[config.mk]
export PLATFORM = ihp-sg13g2
export DESIGN_NAME = fetch_ctrl
export DESIGN_NICKNAME = d
export VERILOG_FILES = /design/src/rtl/fetch_ctrl.sv
export SDC_FILE = /design/constraint.sdc
export NUM_CORES = 1
export LEC_CHECK = 0
export ABC_CLOCK_PERIOD_IN_PS = 1300
export BUFFER_PORTS_ARGS = -buffer_cell sg13g2_buf_2
export CAP_MARGIN = 0
export CORE_ASPECT_RATIO = 0.75
export CORE_MARGIN = 24
export CORE_UTILIZATION = 50
export DETAILED_ROUTE_END_ITERATION = 10
export PLACE_DENSITY = 0.78
export SETUP_SLACK_MARGIN = 0.2
export SYNTH_ARGS = -nofsm -noshare
export SYNTH_HDL_FRONTEND = slang
export SYNTH_SLANG_ARGS = --single-unit
[constraint.sdc]
create_clock -name clk -period 1.3 [get_ports clk]
set_clock_uncertainty 0.1 [all_clocks]
set_input_delay 0.325 -clock clk [delete_from_list [all_inputs] [get_ports clk]]
set_output_delay 0.325 -clock clk [all_outputs]
set_load 0.005 [all_outputs]
[src/rtl/fetch_ctrl.sv]
// fetch_ctrl: instruction-fetch sequencing controller (PC freeze/redirect, IF/ID write/flush).
// Latency: control outputs are combinational from state and inputs; halted/imem_err are registered.
// Backpressure: a low imem_ready or a hazard_stall freezes the PC in the same cycle it is seen.
//
// Ports:
//   clk, rst            clock; synchronous active-low reset
//   imem_ready          instruction memory returned valid data this cycle
//   hazard_stall        decode hazard, hold PC and IF/ID
//   branch,             redirect taken when branch != 0; branch_target is the new PC
//   branch_target
//   halt_dec            HLT decoded in IF this cycle
//   imem_req            fetch request to instruction memory
//   pc_freeze, pc_sel,  PC register hold, redirect mux select and redirect address
//   pc_target
//   ifid_write,         IF/ID load enable and NOP-bubble insert
//   ifid_flush
//   halted, imem_err    sticky status flops, cleared only by reset
//
// Optional build macro FETCH_PERF_CNT_EN adds stall_cnt/flush_cnt, 16-bit saturating
// counters of frozen / flushed cycles outside BOOT and HALTED.

module fetch_ctrl #(
  parameter int ADDR_W      = 16,
  // Maximum number of WAIT_MEM cycles before the fetch is declared dead (1..255).
  parameter int MEM_TIMEOUT = 64,
  // Watchdog counter width; must be able to hold MEM_TIMEOUT.
  parameter int TMO_W       = 8
) (
  input  logic              clk,
  input  logic              rst,
  input  logic              imem_ready,
  input  logic              hazard_stall,
  input  logic [1:0]        branch,
  input  logic [ADDR_W-1:0] branch_target,
  input  logic              halt_dec,
  output logic              imem_req,
  output logic              pc_freeze,
  output logic              pc_sel,
  output logic [ADDR_W-1:0] pc_target,
  output logic              ifid_write,
  output logic              ifid_flush,
  output logic              halted,
  output logic              imem_err
`ifdef FETCH_PERF_CNT_EN
  ,
  output logic [15:0]       stall_cnt,
  output logic [15:0]       flush_cnt
`endif
);

  typedef enum logic [2:0] {
    S_BOOT     = 3'd0,
    S_FETCH    = 3'd1,
    S_WAIT_MEM = 3'd2,
    S_REDIRECT = 3'd3,
    S_HALTED   = 3'd4
  } state_e;

  localparam logic [TMO_W-1:0] TMO_LIMIT = TMO_W'(MEM_TIMEOUT);

  state_e            state_q, state_d;
  logic              redir_q, redir_d;     // a redirect arrived during an outstanding fetch
  logic [ADDR_W-1:0] tgt_q,   tgt_d;       // youngest redirect target seen in WAIT_MEM
  logic [TMO_W-1:0]  tmo_q,   tmo_d;       // WAIT_MEM cycle count, 1 in the first wait cycle
  logic              halted_q, halted_d;
  logic              imem_err_q, imem_err_d;

  logic branch_vld;
  assign branch_vld = (branch != 2'b00);

  // ------------------------------------------------------------------
  // State and status registers
  // ------------------------------------------------------------------
  always_ff @(posedge clk) begin
    if (!rst) begin
      state_q    <= S_BOOT;
      redir_q    <= 1'b0;
      tgt_q      <= '0;
      tmo_q      <= '0;
      halted_q   <= 1'b0;
      imem_err_q <= 1'b0;
    end else begin
      state_q    <= state_d;
      redir_q    <= redir_d;
      tgt_q      <= tgt_d;
      tmo_q      <= tmo_d;
      halted_q   <= halted_d;
      imem_err_q <= imem_err_d;
    end
  end

  // ------------------------------------------------------------------
  // Next-state and control outputs
  // ------------------------------------------------------------------
  always_comb begin
    state_d    = state_q;
    redir_d    = redir_q;
    tgt_d      = tgt_q;
    tmo_d      = tmo_q;
    halted_d   = halted_q;
    imem_err_d = imem_err_q;

    imem_req   = 1'b0;
    pc_freeze  = 1'b0;
    pc_sel     = 1'b0;
    pc_target  = '0;
    ifid_write = 1'b0;
    ifid_flush = 1'b0;

    case (state_q)
      S_BOOT: begin
        // One bubble cycle so the first fetch sees a settled PC.
        pc_freeze  = 1'b1;
        ifid_flush = 1'b1;
        state_d    = S_FETCH;
      end

      S_FETCH: begin
        imem_req = 1'b1;
        if (branch_vld) begin
          // The instruction in IF is on the wrong path, so any halt or
          // hazard it raises is dropped along with it.
          pc_sel     = 1'b1;
          pc_target  = branch_target;
          ifid_flush = 1'b1;
        end else if (!imem_ready) begin
          pc_freeze  = 1'b1;
          ifid_flush = 1'b1;
          tmo_d      = TMO_W'(1);
          state_d    = S_WAIT_MEM;
        end else if (halt_dec) begin
          pc_freeze  = 1'b1;
          ifid_flush = 1'b1;
          halted_d   = 1'b1;
          state_d    = S_HALTED;
        end else if (hazard_stall) begin
          // Hold both PC and IF/ID; the decode stage keeps its instruction.
          pc_freeze  = 1'b1;
        end else begin
          ifid_write = 1'b1;
        end
      end

      S_WAIT_MEM: begin
        imem_req   = 1'b1;
        pc_freeze  = 1'b1;
        ifid_flush = 1'b1;
        tmo_d      = tmo_q + TMO_W'(1);
        if (branch_vld) begin
          // Youngest redirect wins; it is replayed once memory answers.
          redir_d = 1'b1;
          tgt_d   = branch_target;
        end
        if (imem_ready) begin
          // The returned word is dropped: FETCH re-presents the same PC,
          // or REDIRECT moves the PC away first.
          tmo_d   = '0;
          state_d = (redir_q || branch_vld) ? S_REDIRECT : S_FETCH;
        end else if (tmo_q == TMO_LIMIT) begin
          tmo_d      = '0;
          imem_err_d = 1'b1;
          halted_d   = 1'b1;
          state_d    = S_HALTED;
        end
      end

      S_REDIRECT: begin
        // A branch resolving in this very cycle is younger than the latch.
        pc_sel     = 1'b1;
        pc_target  = branch_vld ? branch_target : tgt_q;
        ifid_flush = 1'b1;
        redir_d    = 1'b0;
        state_d    = S_FETCH;
      end

      S_HALTED: begin
        // Terminal until reset; every input is ignored.
        pc_freeze  = 1'b1;
        ifid_flush = 1'b1;
      end

      default: begin
        state_d = S_BOOT;
      end
    endcase
  end

  assign halted   = halted_q;
  assign imem_err = imem_err_q;

`ifdef FETCH_PERF_CNT_EN
  // ------------------------------------------------------------------
  // Performance counters (saturating)
  // ------------------------------------------------------------------
  logic [15:0] stall_cnt_q, stall_cnt_d;
  logic [15:0] flush_cnt_q, flush_cnt_d;
  logic        perf_active;

  assign perf_active = (state_q != S_BOOT) && (state_q != S_HALTED);

  always_comb begin
    stall_cnt_d = stall_cnt_q;
    flush_cnt_d = flush_cnt_q;
    if (perf_active && pc_freeze && (stall_cnt_q != 16'hFFFF)) begin
      stall_cnt_d = stall_cnt_q + 16'd1;
    end
    if (perf_active && ifid_flush && (flush_cnt_q != 16'hFFFF)) begin
      flush_cnt_d = flush_cnt_q + 16'd1;
    end
  end

  always_ff @(posedge clk) begin
    if (!rst) begin
      stall_cnt_q <= '0;
      flush_cnt_q <= '0;
    end else begin
      stall_cnt_q <= stall_cnt_d;
      flush_cnt_q <= flush_cnt_d;
    end
  end

  assign stall_cnt = stall_cnt_q;
  assign flush_cnt = flush_cnt_q;
`endif

endmodule
==> key figures, run 1 <==
Worst setup path
  – Crit path buf inv count: 4
  – Worst setup SP type: flip-flop
  – Slowest cell on crit path: dfrbpq_2
  – FF-to-FF Start: state_q[1]$_SDFFE_PN0P_
  – Crit path DAT: 1050 ps
  – Max stage delay on crit path: 190 ps
  – Critical path class: flip-flop to output port
  – Crit path from: state_q[2]$_SDFFE_PN0P_
  – Worst path depth: 7
  – Worst-path maximum fanout: 8
  – Cell family with most CP delay: buffers and inverters
  – Crit path required time: 880 ps
  – CP Cell Sequence: buf_2, nor2b_2, nand3_1, buf_4, buf_4, o21ai_1, buf_2
  – R2R depth: 10
  – CP Capture Type: output port

Route
  – DR WL/cell: 25.12 um
  – Drt pass-1 iters: 4
  – Vias/cell: 5.909
  – DR iter-0 viols: 267
  – Total Routed Length: 9.896 mm
  – Final ANT Viol Nets: 0
  – Vias: 2,328
  – Remaining DRCs: 0

Layout
  – Share of cells above drive strength 1: 37.82%
  – Fillers: 233
  – Nets@finish: 417
  – Util after Layout: 83.39%
  – Non-filler cells, final: 394
  – P&R area growth vs syn: 57.29%
  – Inserted Diodes: 0
  – FF/Latch Area: 1475 um^2
  – Multi-input logic area: 1894 um^2

Global route
  – Total grt overflow: 0
  – First-pass GRT wire length: 13.60 mm
  – Initial antenna violation count: 0
  – Largest net degree at the start of global routing: 9
  – Number of global-route vias before repair: 2,137
  – Total Routing Usage GR: 7.103%

Timing
  – # setup viols final: 32
  – Max-slew violation count: 0
  – Worst-Margin Slew: 316.2 ps
  – Unrepaired setup endpoints after global routing: true
  – Rel. slew slack: 87.39%
  – Final period utilization: 113.6%
  – Max-fanout violation count: 0
  – Fmax: 677.2 MHz
  – Final Hold Fails: 0
  – Final setup margin: -176.6 ps
  – Fin crit period: 1477 ps

Yosys
  – Cell variety after synth: 29
  – Sequential area share after synthesis: 42.65%
  – Yosys top cell area share: 42.65%
  – Mapped Area: 3446 um^2
  – Yosys reg bits: 30
  – Post-Syn Instances: 248
  – Syn_area_per_cell: 13.89 um^2
  – YS warnings: 1
  – Synth area leader: dfrbpq_1
  – Synth top area cells: dfrbpq_1 43%, nand2_1 8.2%, a21oi_1 7.4%

Floorplan
  – Die ar.: 17,250 um^2
  – DIE WIDTH: 143.9 um
  – FP Rows: 18
  – I/O pin cnt: 46
  – Initial core utilization: 53.02%
  – # Taps: 0
  – Die Y: 119.9 um
  – Core footprint: 6499 um^2

Pwr
  – Max rail drop VDD: 7.532 mV
  – Lkg Pwr: 120.3 nW
  – Switching share of power: 19.03%
  – Power Dens Cells: 388.1 nW/um^2
  – Clock Power Share: 23.1%
  – P_int: 1.703 mW
  – Flop pwr share: 60.8%
  – Logic gate share of total power: 16.1%
  – Sw Pwr: 0.4004 mW

CTS
  – Cts hold-fix bufs: 0
  – Root Driver: buf_4
  – Clock buffer depth: 2
  – H-tree levels: 3
  – CTS Sinks: 30
  – CTS tree: done
  – Num CTS Buffers: 9
  – Worst-skew pair later-pin latency: 220 ps
  – Clock transition at path regs: 40 ps

Min path
  – WHS Path Cells: 3
  – Hold_sp: branch_target[11]
  – Hold Crit Class: primary input to flip-flop

Place
  – Final HPWL DP: 5.968 mm
  – I/O Buffers: 45
  – Placed instance count: 351
  – Gpl congestion: 0.4793

Flow run
  – Max capacitance violation total: 0

Status
  – Status: complete, but fails checks
  – Violated checks: negative setup slack
-- power groups by stage --
stage	sequential [mW]	combinational [mW]	clock, mW
2_1_floorplan	1.29	0.126	0
3_3_place_gp	1.29	0.224	0
3_5_place_dp	1.29	0.229	0
4_1_cts	1.28	0.297	0.494
5_1_grt	1.28	0.364	0.528
6_report	1.28	0.338	0.486
-- routing by layer --
metal	wire length [um]	share of wire (%)	GRT usage (%)
Metal5	47	0.47	0
Metal4	835	8.4	0.1352
Metal3	3824	39	10.28
Metal2	5189	52	19.01
-- synth_stat cells (all sizes together) --
cell	count
mux2	4
and3	1
nand2b	23
nand2	39
nand3	7
a22oi	2
or2	3
nor3	13
and4	2
a21o	1
tiehi	1
nor2b	3
inv	28
nor4	4
a21oi	28
nor2	9
or4	3
a221oi	4
nand4	2
nand3b	3
dfrbpq	30
o21ai	24
buf	14
-- final cells by class --
type	count	area share [%]
clock buffer	9	2.410
clock inverter	2	0.2009
inverter	28	2.812
multi-input combinational	175	34.95
sequential	30	27.22
tie	30	4.017
timing repair buffer	120	28.39
-- worst min-delay path, delay by kind of cell --
family                 cells  cell delay, ps
AND/OR/NAND/NOR            1              40
AO/OA/AOI/OAI              1              50
buffers and inverters      1              70
-- final timing paths --
kind | end | slack, ps
worst max-delay path | pc_target[9] | -180
worst min-delay path | tgt_q[11]$_SDFFE_PN0P_ | 180
worst max register to register | tmo_q[6]$_SDFFE_PN0P_ | -130
worst min register to register | imem_err$_SDFFE_PN0P_ | 190
-- per-stage QoR --
step / setup WS [ps] / area (um^2) / hold WS, ps / TNS [ps] / power (mW)
finish: -176.6 / 5420 / 180.6 / -3419 / 2.103
global placement: -109.3 / 4362 / 177.2 / -1826 / 1.515
floorplan: 86.43 / 3720 / 169.3 / 0 / 1.415
CTS: -142.9 / 5244 / 167.5 / -2024 / 2.070
global route: -250.3 / 5420 / 168.1 / -6531 / 2.172
detailed placement: -120.5 / 4362 / 187.7 / -2095 / 1.521
-- flip-flops by register name, indices dropped and copies added (netlist names) --
| register | flops |
|---|---|
| halted | 1 |
| tmo_q | 8 |
| imem_err | 1 |
| state_q | 3 |
| redir_q | 1 |
| tgt_q | 16 |
-- cells by family (layout without fill, tap and decap cells) --
kind of cell | count (synthesis) | in the layout | share of synthesized area (%)
AO/OA/AOI/OAI | 59 | 59 | 16.38
multiplexers | 4 | 4 | 2.106
AND/OR/NAND/NOR | 112 | 112 | 29.54
buffers and inverters | 42 | 159 | 9.110
other | 1 | 30 | 0.2106
flip-flops | 30 | 30 | 42.65
-- layout by cell type (no fill, tap or decap) --
cell type	netlist	final
mux2_1	4	4
a21oi_2	0	23
and4_1	2	2
nor2b_2	1	1
nor4_2	1	1
buf_2	3	54
a21oi_1	28	5
o21ai_1	24	24
nand2_2	0	19
a21o_1	1	1
dfrbpq_2	0	3
buf_16	1	8
or2_1	3	3
buf_1	9	39
nand2_1	39	20
a221oi_1	4	4
dfrbpq_1	30	27
buf_8	1	14
nand3b_1	3	3
nor3_2	3	6
nand2b_2	0	1
nand4_1	2	2
nor4_1	3	3
or4_1	3	3
nand2b_1	23	22
and3_1	1	1
nand3_1	7	7
nor2_1	9	4
a22oi_1	2	2
nor3_1	10	7
buf_4	0	14
inv_1	28	30
nor2b_1	2	2
nor2_2	0	5
tiehi	1	30
-- repair_timing --
action                     CTS  global route
gates resized for setup     73            17
setup endpoints to repair   37            50
pin swaps                   42            19
hold endpoints to repair     0             0
setup buffers               27             5
(Power assumes the default switching activity.)
==> run 2: changes to the inputs <==
- CORE_MARGIN: 24 -> 20
==> run 2 against run 1 <==
- the run still ends with negative setup slack unresolved
- register-to-register slack about the same
- clock power is essentially flat
- sequential power is essentially flat
- critical endpoint is now pc_target[11]
- hold slack better by 2.5 ps
- worst setup slack better by 6.4 ps
- first-iteration DRC count down 30%
- maximum frequency grew 0.44%
==> key figures, run 2 (synthesized netlist as in run 1, its figures left out) <==
CTS
  – Cts hold-fix bufs: 0 (unchanged)
  – Clock transition at path regs: 40 ps (about the same)
  – H-tree levels: 3 (unchanged)
  – CTS tree: done
  – Root Driver: buf_4
  – CTS Sinks: 30 (unchanged)
  – Num CTS Buffers: 9 (unchanged)
  – Worst-skew pair later-pin latency: 220 ps (about the same)
  – Clock buffer depth: 2 (unchanged)

Layout
  – Most flop-heavy register: tgt_q
  – Util after Layout: 81.63% (-1.8 points)
  – P&R area growth vs syn: 53.98%
  – Most frequent cells in the layout: 62 x buf_2, 32 x buf_1, 30 x inv_1, 30 x tiehi, 27 x dfrbpq_1
  – Nets@finish: 413 (-0.96%)
  – Share of cells above drive strength 1: 39.74% (+1.9 points)
  – Most common cell after layout, fill and taps aside: buf_2
  – Largest registers: tgt_q x16, tmo_q x8, state_q x3
  – Non-filler cells, final: 390 (-1.0%)
  – Inserted Diodes: 0 (unchanged)
  – Max reg flops: 16 (unchanged)

Timing
  – TNS Setup: -3877 ps (-458.0 ps)
  – Final Hold Fails: 0 (unchanged)
  – # setup viols final: 47 (+47%)
  – Max-fanout violation count: 0 (unchanged)
  – Unrepaired setup endpoints after global routing: true
  – Rel. slew slack: 87.35% (about the same)
  – Fin crit period: 1470 ps (-6.399 ps)
  – Fmax: 680.2 MHz (+0.44%)
  – Worst-Margin Slew: 317.1 ps (+0.9532 ps)
  – Final setup margin: -170.2 ps (+6.399 ps)
  – Max-slew violation count: 0 (unchanged)
  – Final period utilization: 113.1% (-0.49 points)
  – WHS: 183.1 ps (+2.493 ps)

Flow run
  – Max capacitance violation total: 0 (unchanged)

Min path
  – Hold Crit Class: primary input to flip-flop

Global route
  – Total Routing Usage GR: 7.758% (+0.65 points)
  – First-pass GRT wire length: 13.18 mm (-3.1%)
  – Number of global-route vias before repair: 2,075 (-2.9%)
  – Initial antenna violation count: 0 (unchanged)
  – Largest net degree at the start of global routing: 9 (unchanged)
  – Total grt overflow: 0 (unchanged)

Place
  – Dpl ws: -129.5 ps (-8.984 ps)
  – Placed instance count: 350 (-0.28%)
  – Final HPWL DP: 5.838 mm (-2.2%)
  – I/O Buffers: 45 (unchanged)
  – Gpl congestion: 0.4979 (+3.9%)

Floorplan
  – I/O pin cnt: 46 (unchanged)
  – Initial core utilization: 53.02% (unchanged)
  – Die Y: 111.9 um (-6.7%)
  – Die ar.: 15,200 um^2 (-12%)
  – # Taps: 0 (unchanged)
  – DIE WIDTH: 135.9 um (-5.6%)
  – FP Rows: 18 (unchanged)
  – Core footprint: 6499 um^2 (unchanged)

Worst setup path
  – Critical path class: flip-flop to output port
  – Crit path required time: 880 ps (about the same)
  – CP Capture Type: output port
  – Crit path DAT: 1050 ps (about the same)
  – Worst setup SP type: flip-flop
  – Worst-path maximum fanout: 7 (-1)

Route
  – Vias: 2,186 (-6.1%)
  – DR iter-0 viols: 187 (-30%)
  – Drt pass-1 iters: 4 (unchanged)
  – DR WL/cell: 23.02 um (-8.4%)
  – Total Routed Length: 8.977 mm (-9.3%)
  – Vias/cell: 5.605 (-5.1%)
  – Remaining DRCs: 0 (unchanged)
  – Final ANT Viol Nets: 0 (unchanged)

Pwr
  – P_int: 1.687 mW (-0.94%)
  – Power Dens Cells: 392.6 nW/um^2 (+1.2%)
  – Flop pwr share: 61.4% (+0.6 points)
  – Max rail drop VDD: 4.167 mV (-45%)
  – Logic gate share of total power: 15.1% (-1.0 points)
  – Clock Power Share: 23.5% (+0.4 points)
  – Sw Pwr: 0.3958 mW (-1.1%)
  – Lkg Pwr: 121.8 nW (+1.3%)
  – Switching share of power: 19.00% (-0.032 points)

Status
  – Status: complete, but fails checks
  – Violated checks: negative setup slack
-- run 2: layout make-up --
class                   count  area [um^2]
clock buffers               9        130.6
clock inverters             2        10.89
fillers                   243         1194
inverters                  28        152.4
multi-input cells         175         1923
flip-flops and latches     30         1475
tie cells                  30        217.7
repair buffers            116         1395
-- run 2: layer usage --
metal   routed length (um)  global-route usage, %
Metal4                 437                      0
Metal2                5000                  20.83
Metal5                   0                      0
Metal3                3539                  11.33
-- run 2: repair_timing --
item | 4_1_cts | 5_1_grt
setup buffers | 24 | 5
resized for setup | 64 | 37
gates cloned | 0 | 0
endpoints found under the setup margin | 49 | 49
pin swaps | 34 | 18
-- run 2: path summary, 6_finish.rpt --
path	slack [ps]	start	end	cells past startpoint
worst max register to register	-130	state_q[2]$_SDFFE_PN0P_	tmo_q[4]$_SDFFE_PN0P_	11
worst max-delay path	-170	state_q[0]$_SDFFE_PN0P_	pc_target[11]	6
worst min-delay path	180	branch_target[4]	tgt_q[4]$_SDFFE_PN0P_	3
worst min register to register	200	imem_err$_SDFFE_PN0P_	imem_err$_SDFFE_PN0P_	2
-- run 2: worst max-delay path: stages, from the launching register on --
cell,delay [ps]
dfrbpq_2,200
nor2b_2,110
nand3_1,110
buf_4,120
buf_8,90
o21ai_1,100
buf_2,100
-- run 2: power groups by stage --
stage | clock (mW) | sequential, mW | combinational (mW)
after CTS | 0.487 | 1.28 | 0.272
after global routing | 0.535 | 1.28 | 0.341
after detailed placement | 0 | 1.29 | 0.218
after floorplan | 0 | 1.29 | 0.126
after global placement | 0 | 1.29 | 0.215
final | 0.489 | 1.28 | 0.314
-- run 2: stage by stage --
stage,cell area [um^2],total power [mW]
2_1_floorplan,3720,1.415
3_3_place_gp,4311,1.507
3_5_place_dp,4311,1.511
4_1_cts,5024,2.038
5_1_grt,5305,2.155
6_report,5305,2.083
==> run 3: changes to the inputs <==
- ABC_AREA: not set -> 1
- CORE_MARGIN: 20 -> not set
- CORE_UTILIZATION: 50 -> 49
- PLACE_DENSITY: 0.78 -> 0.77
==> run 3 against run 2 <==
- final cell count increased by 1.0%
- count of clock-buffer cells in the layout unchanged
- critical path depth increased by 10
- synthesized cell count decreased by 4.8%
- die area decreased by 11%
- clock power increased by 1%
- the run still ends with negative setup slack unresolved
- combinational power increased to 5.7 times the previous value
- hold slack improved by 23 ps
- register-to-register slack got worse by 100 ps
- synthesized area decreased by 7.3%
- first-iteration DRC count decreased by 6.4%
- global-route usage increased by 1.3 points
==> key figures, run 3 <==
Yosys
  – Mapped Area: 3195 um^2 (-7.3%)
  – Post-synth top cells: 45 x a21oi_1, 36 x o21ai_1, 32 x nand2_1
  – Yosys top cell area share: 46.00% (+3.3 points)
  – Syn_area_per_cell: 13.54 um^2 (-2.6%)
  – Synth top area cells: dfrbpq_1 46%, a21oi_1 13%, o21ai_1 10%
  – Post-Syn Instances: 236 (-4.8%)
  – YS warnings: 1 (unchanged)
  – Most common cell in the netlist: a21oi_1
  – Synth area leader: dfrbpq_1
  – Sequential area share after synthesis: 46.00% (+3.3 points)
  – Cell variety after synth: 21 (-28%)
  – Top FF cell, synth: dfrbpq_1
  – Yosys reg bits: 30 (unchanged)

Floorplan
  – Die Y: 104.9 um (-6.2%)
  – I/O pin cnt: 46 (unchanged)
  – Initial core utilization: 50.69% (-2.3 points)
  – Die ar.: 13,460 um^2 (-11%)
  – Core footprint: 6303 um^2 (-3.0%)
  – FP Rows: 18 (unchanged)
  – DIE WIDTH: 128.2 um (-5.6%)
  – # Taps: 0 (unchanged)

Pwr
  – Power Total: 3.971 mW (+91%)
  – Max rail drop VDD: 13.57 mV (+230%)
  – Lkg Pwr: 122.7 nW (+0.73%)
  – Power Dens Cells: 772.8 nW/um^2 (+97%)

Layout
  – Most flop-heavy register: tgt_q
  – Most common cell after layout, fill and taps aside: buf_2
  – Inserted Diodes: 0 (unchanged)
  – Share of cells above drive strength 1: 35.28% (-4.5 points)
  – Largest registers: tgt_q x16, tmo_q x8, state_q x3
  – Nets@finish: 417 (+0.97%)
  – P&R area growth vs syn: 60.82%
  – Cell area after layout: 5138 um^2 (-3.1%)
  – Most frequent cells in the layout: 55 x buf_2, 52 x buf_1, 36 x o21ai_1
  – Max reg flops: 16 (unchanged)
  – Non-filler cells, final: 394 (+1.0%)

Place
  – I/O Buffers: 45 (unchanged)
  – Gpl congestion: 0.4968 (-0.22%)
  – Cell Area, Placed: 4349 um^2 (+0.88%)
  – Placed instance count: 350 (unchanged)
  – Final HPWL DP: 5.303 mm (-9.2%)

CTS
  – Worst-skew pair later-pin latency: 220 ps (about the same)
  – Clock transition at path regs: 40 ps (about the same)
  – Root Driver: buf_4
  – CTS Sinks: 30 (unchanged)
  – Num CTS Buffers: 9 (unchanged)
  – Cts hold-fix bufs: 0 (unchanged)
  – Clock buffer depth: 2 (unchanged)
  – CTS tree: done
  – H-tree levels: 3 (unchanged)

Worst setup path
  – Worst-path maximum fanout: 3 (-4)
  – Worst setup SP type: flip-flop
  – Crit path required time: 1300 ps (+420 ps)
  – Critical path class: flip-flop to flip-flop
  – CP Capture Type: flip-flop
  – Crit path DAT: 1530 ps (+480 ps)

Timing
  – Final setup margin: -234.8 ps (-64.60 ps)
  – Max-fanout violation count: 0 (unchanged)
  – # setup viols final: 34 (-28%)
  – WHS: 205.7 ps (+22.64 ps)
  – TNS Setup: -5042 ps (-1165 ps)
  – Max-slew violation count: 0 (unchanged)
  – Fmax: 651.5 MHz (-4.2%)
  – Worst-Margin Slew: 184.2 ps (-132.9 ps)
  – Fin crit period: 1535 ps (+64.59 ps)
  – Unrepaired setup endpoints after global routing: true
  – Final Hold Fails: 0 (unchanged)
  – Final period utilization: 118.1% (+5.0 points)
  – Rel. slew slack: 92.65% (+5.3 points)

Route
  – Vias/cell: 5.734 (+2.3%)
  – Total Routed Length: 9.077 mm (+1.1%)
  – DR WL/cell: 23.04 um (about the same)
  – Remaining DRCs: 0 (unchanged)
  – Vias: 2,259 (+3.3%)
  – DR iter-0 viols: 175 (-6.4%)
  – Final ANT Viol Nets: 0 (unchanged)
  – Drt pass-1 iters: 4 (unchanged)

Status
  – Violated checks: negative setup slack
  – Status: complete, but fails checks

Global route
  – Metal3 Use GR: 13.56% (+2.2 points)
  – Total grt overflow: 0 (unchanged)
  – First-pass GRT wire length: 13.58 mm (+3.1%)
  – Busiest grt layer: Metal2
  – Initial antenna violation count: 0 (unchanged)
  – Routing usage on Metal4: 0% (unchanged)
  – Metal2 Track Usage GR: 24.10% (+3.3 points)
  – Largest net degree at the start of global routing: 9 (unchanged)
  – Number of global-route vias before repair: 2,176 (+4.9%)
  – Total Routing Usage GR: 9.104% (+1.3 points)

Min path
  – Hold Crit Class: flip-flop to flip-flop

Flow run
  – Max capacitance violation total: 0 (unchanged)
run 3: cell types whose count changed after synthesis, sizes merged, moves of 4 or more:
cell | before | now
a21oi | 28 | 47
nand2b | 23 | 5
nor2b | 3 | 17
nor2 | 9 | 22
o21ai | 24 | 36
nor3 | 13 | 2
inv | 28 | 19
nand2 | 39 | 33
mux2 | 4 | 0
nor4 | 4 | 0
run 3: layout make-up:
type,instances,area [um^2]
clock buffers,9,130.6
clock inverters,2,10.89
fillers,237,1165
inverters,19,117.9
multi-input cells,175,1709
flip-flops and latches,30,1475
tie cells,30,217.7
repair buffers,129,1477
run 3: what timing repair did:
action	4_1_cts	5_1_grt
gates resized for setup	38	23
gates cloned	0	0
setup endpoints to repair	46	51
setup buffers	27	6
pin swaps	23	12
run 3: power breakdown:
| part | switching (mW) | internal [mW] | total, mW |
|---|---|---|---|
| Combinational | 0.913 | 0.884 | 1.80 |
| Clock | 0.237 | 0.257 | 0.494 |
| Sequential | 0.106 | 1.57 | 1.68 |
| Total | 1.26 | 2.72 | 3.97 |
run 3: final timing paths:
path,slack (ps),end,from,cells after the start
worst min register to register,210,imem_err$_SDFFE_PN0P_,imem_err$_SDFFE_PN0P_,2
worst min-delay path,210,imem_err$_SDFFE_PN0P_,imem_err$_SDFFE_PN0P_,2
worst max-delay path,-230,state_q[0]$_SDFFE_PN0P_,state_q[2]$_SDFFE_PN0P_,16
worst max register to register,-230,state_q[0]$_SDFFE_PN0P_,state_q[2]$_SDFFE_PN0P_,16
run 3: logic make-up after synthesis:
kind of cell    Yosys count  synth area share, %
other cells               1               0.2271
flops                    30                46.00
compound gates           86                25.04
buf+inv                  30                5.906
simple gates             89                22.83
run 3: worst max-delay path: stages (launching register included):
cell	delay [ps]
dfrbpq_2	200
inv_2	30
nand2_2	40
nor2_2	40
buf_2	90
buf_8	80
buf_8	70
buf_8	70
buf_8	60
buf_1	60
buf_1	70
buf_1	70
buf_1	60
buf_2	70
buf_2	80
a221oi_1	120
a21oi_1	110
run 3: layer usage:
layer / share of wire [%] / routed length, um / up-vias
Metal1: - / - / 1105
Metal2: 51 / 4587 / 1001
Metal3: 40 / 3627 / 153
Metal4: 9.5 / 862 / 0
Metal5: 0 / 0 / -
run 3: through the flow:
step | utilization (%) | setup WS (ps)
floorplan | - | 127.2
global placement | 69.00 | -102.0
detailed placement | 69.00 | -109.1
CTS | 78.70 | -84.59
global route | 81.52 | -299.6
finish | 81.52 | -234.8
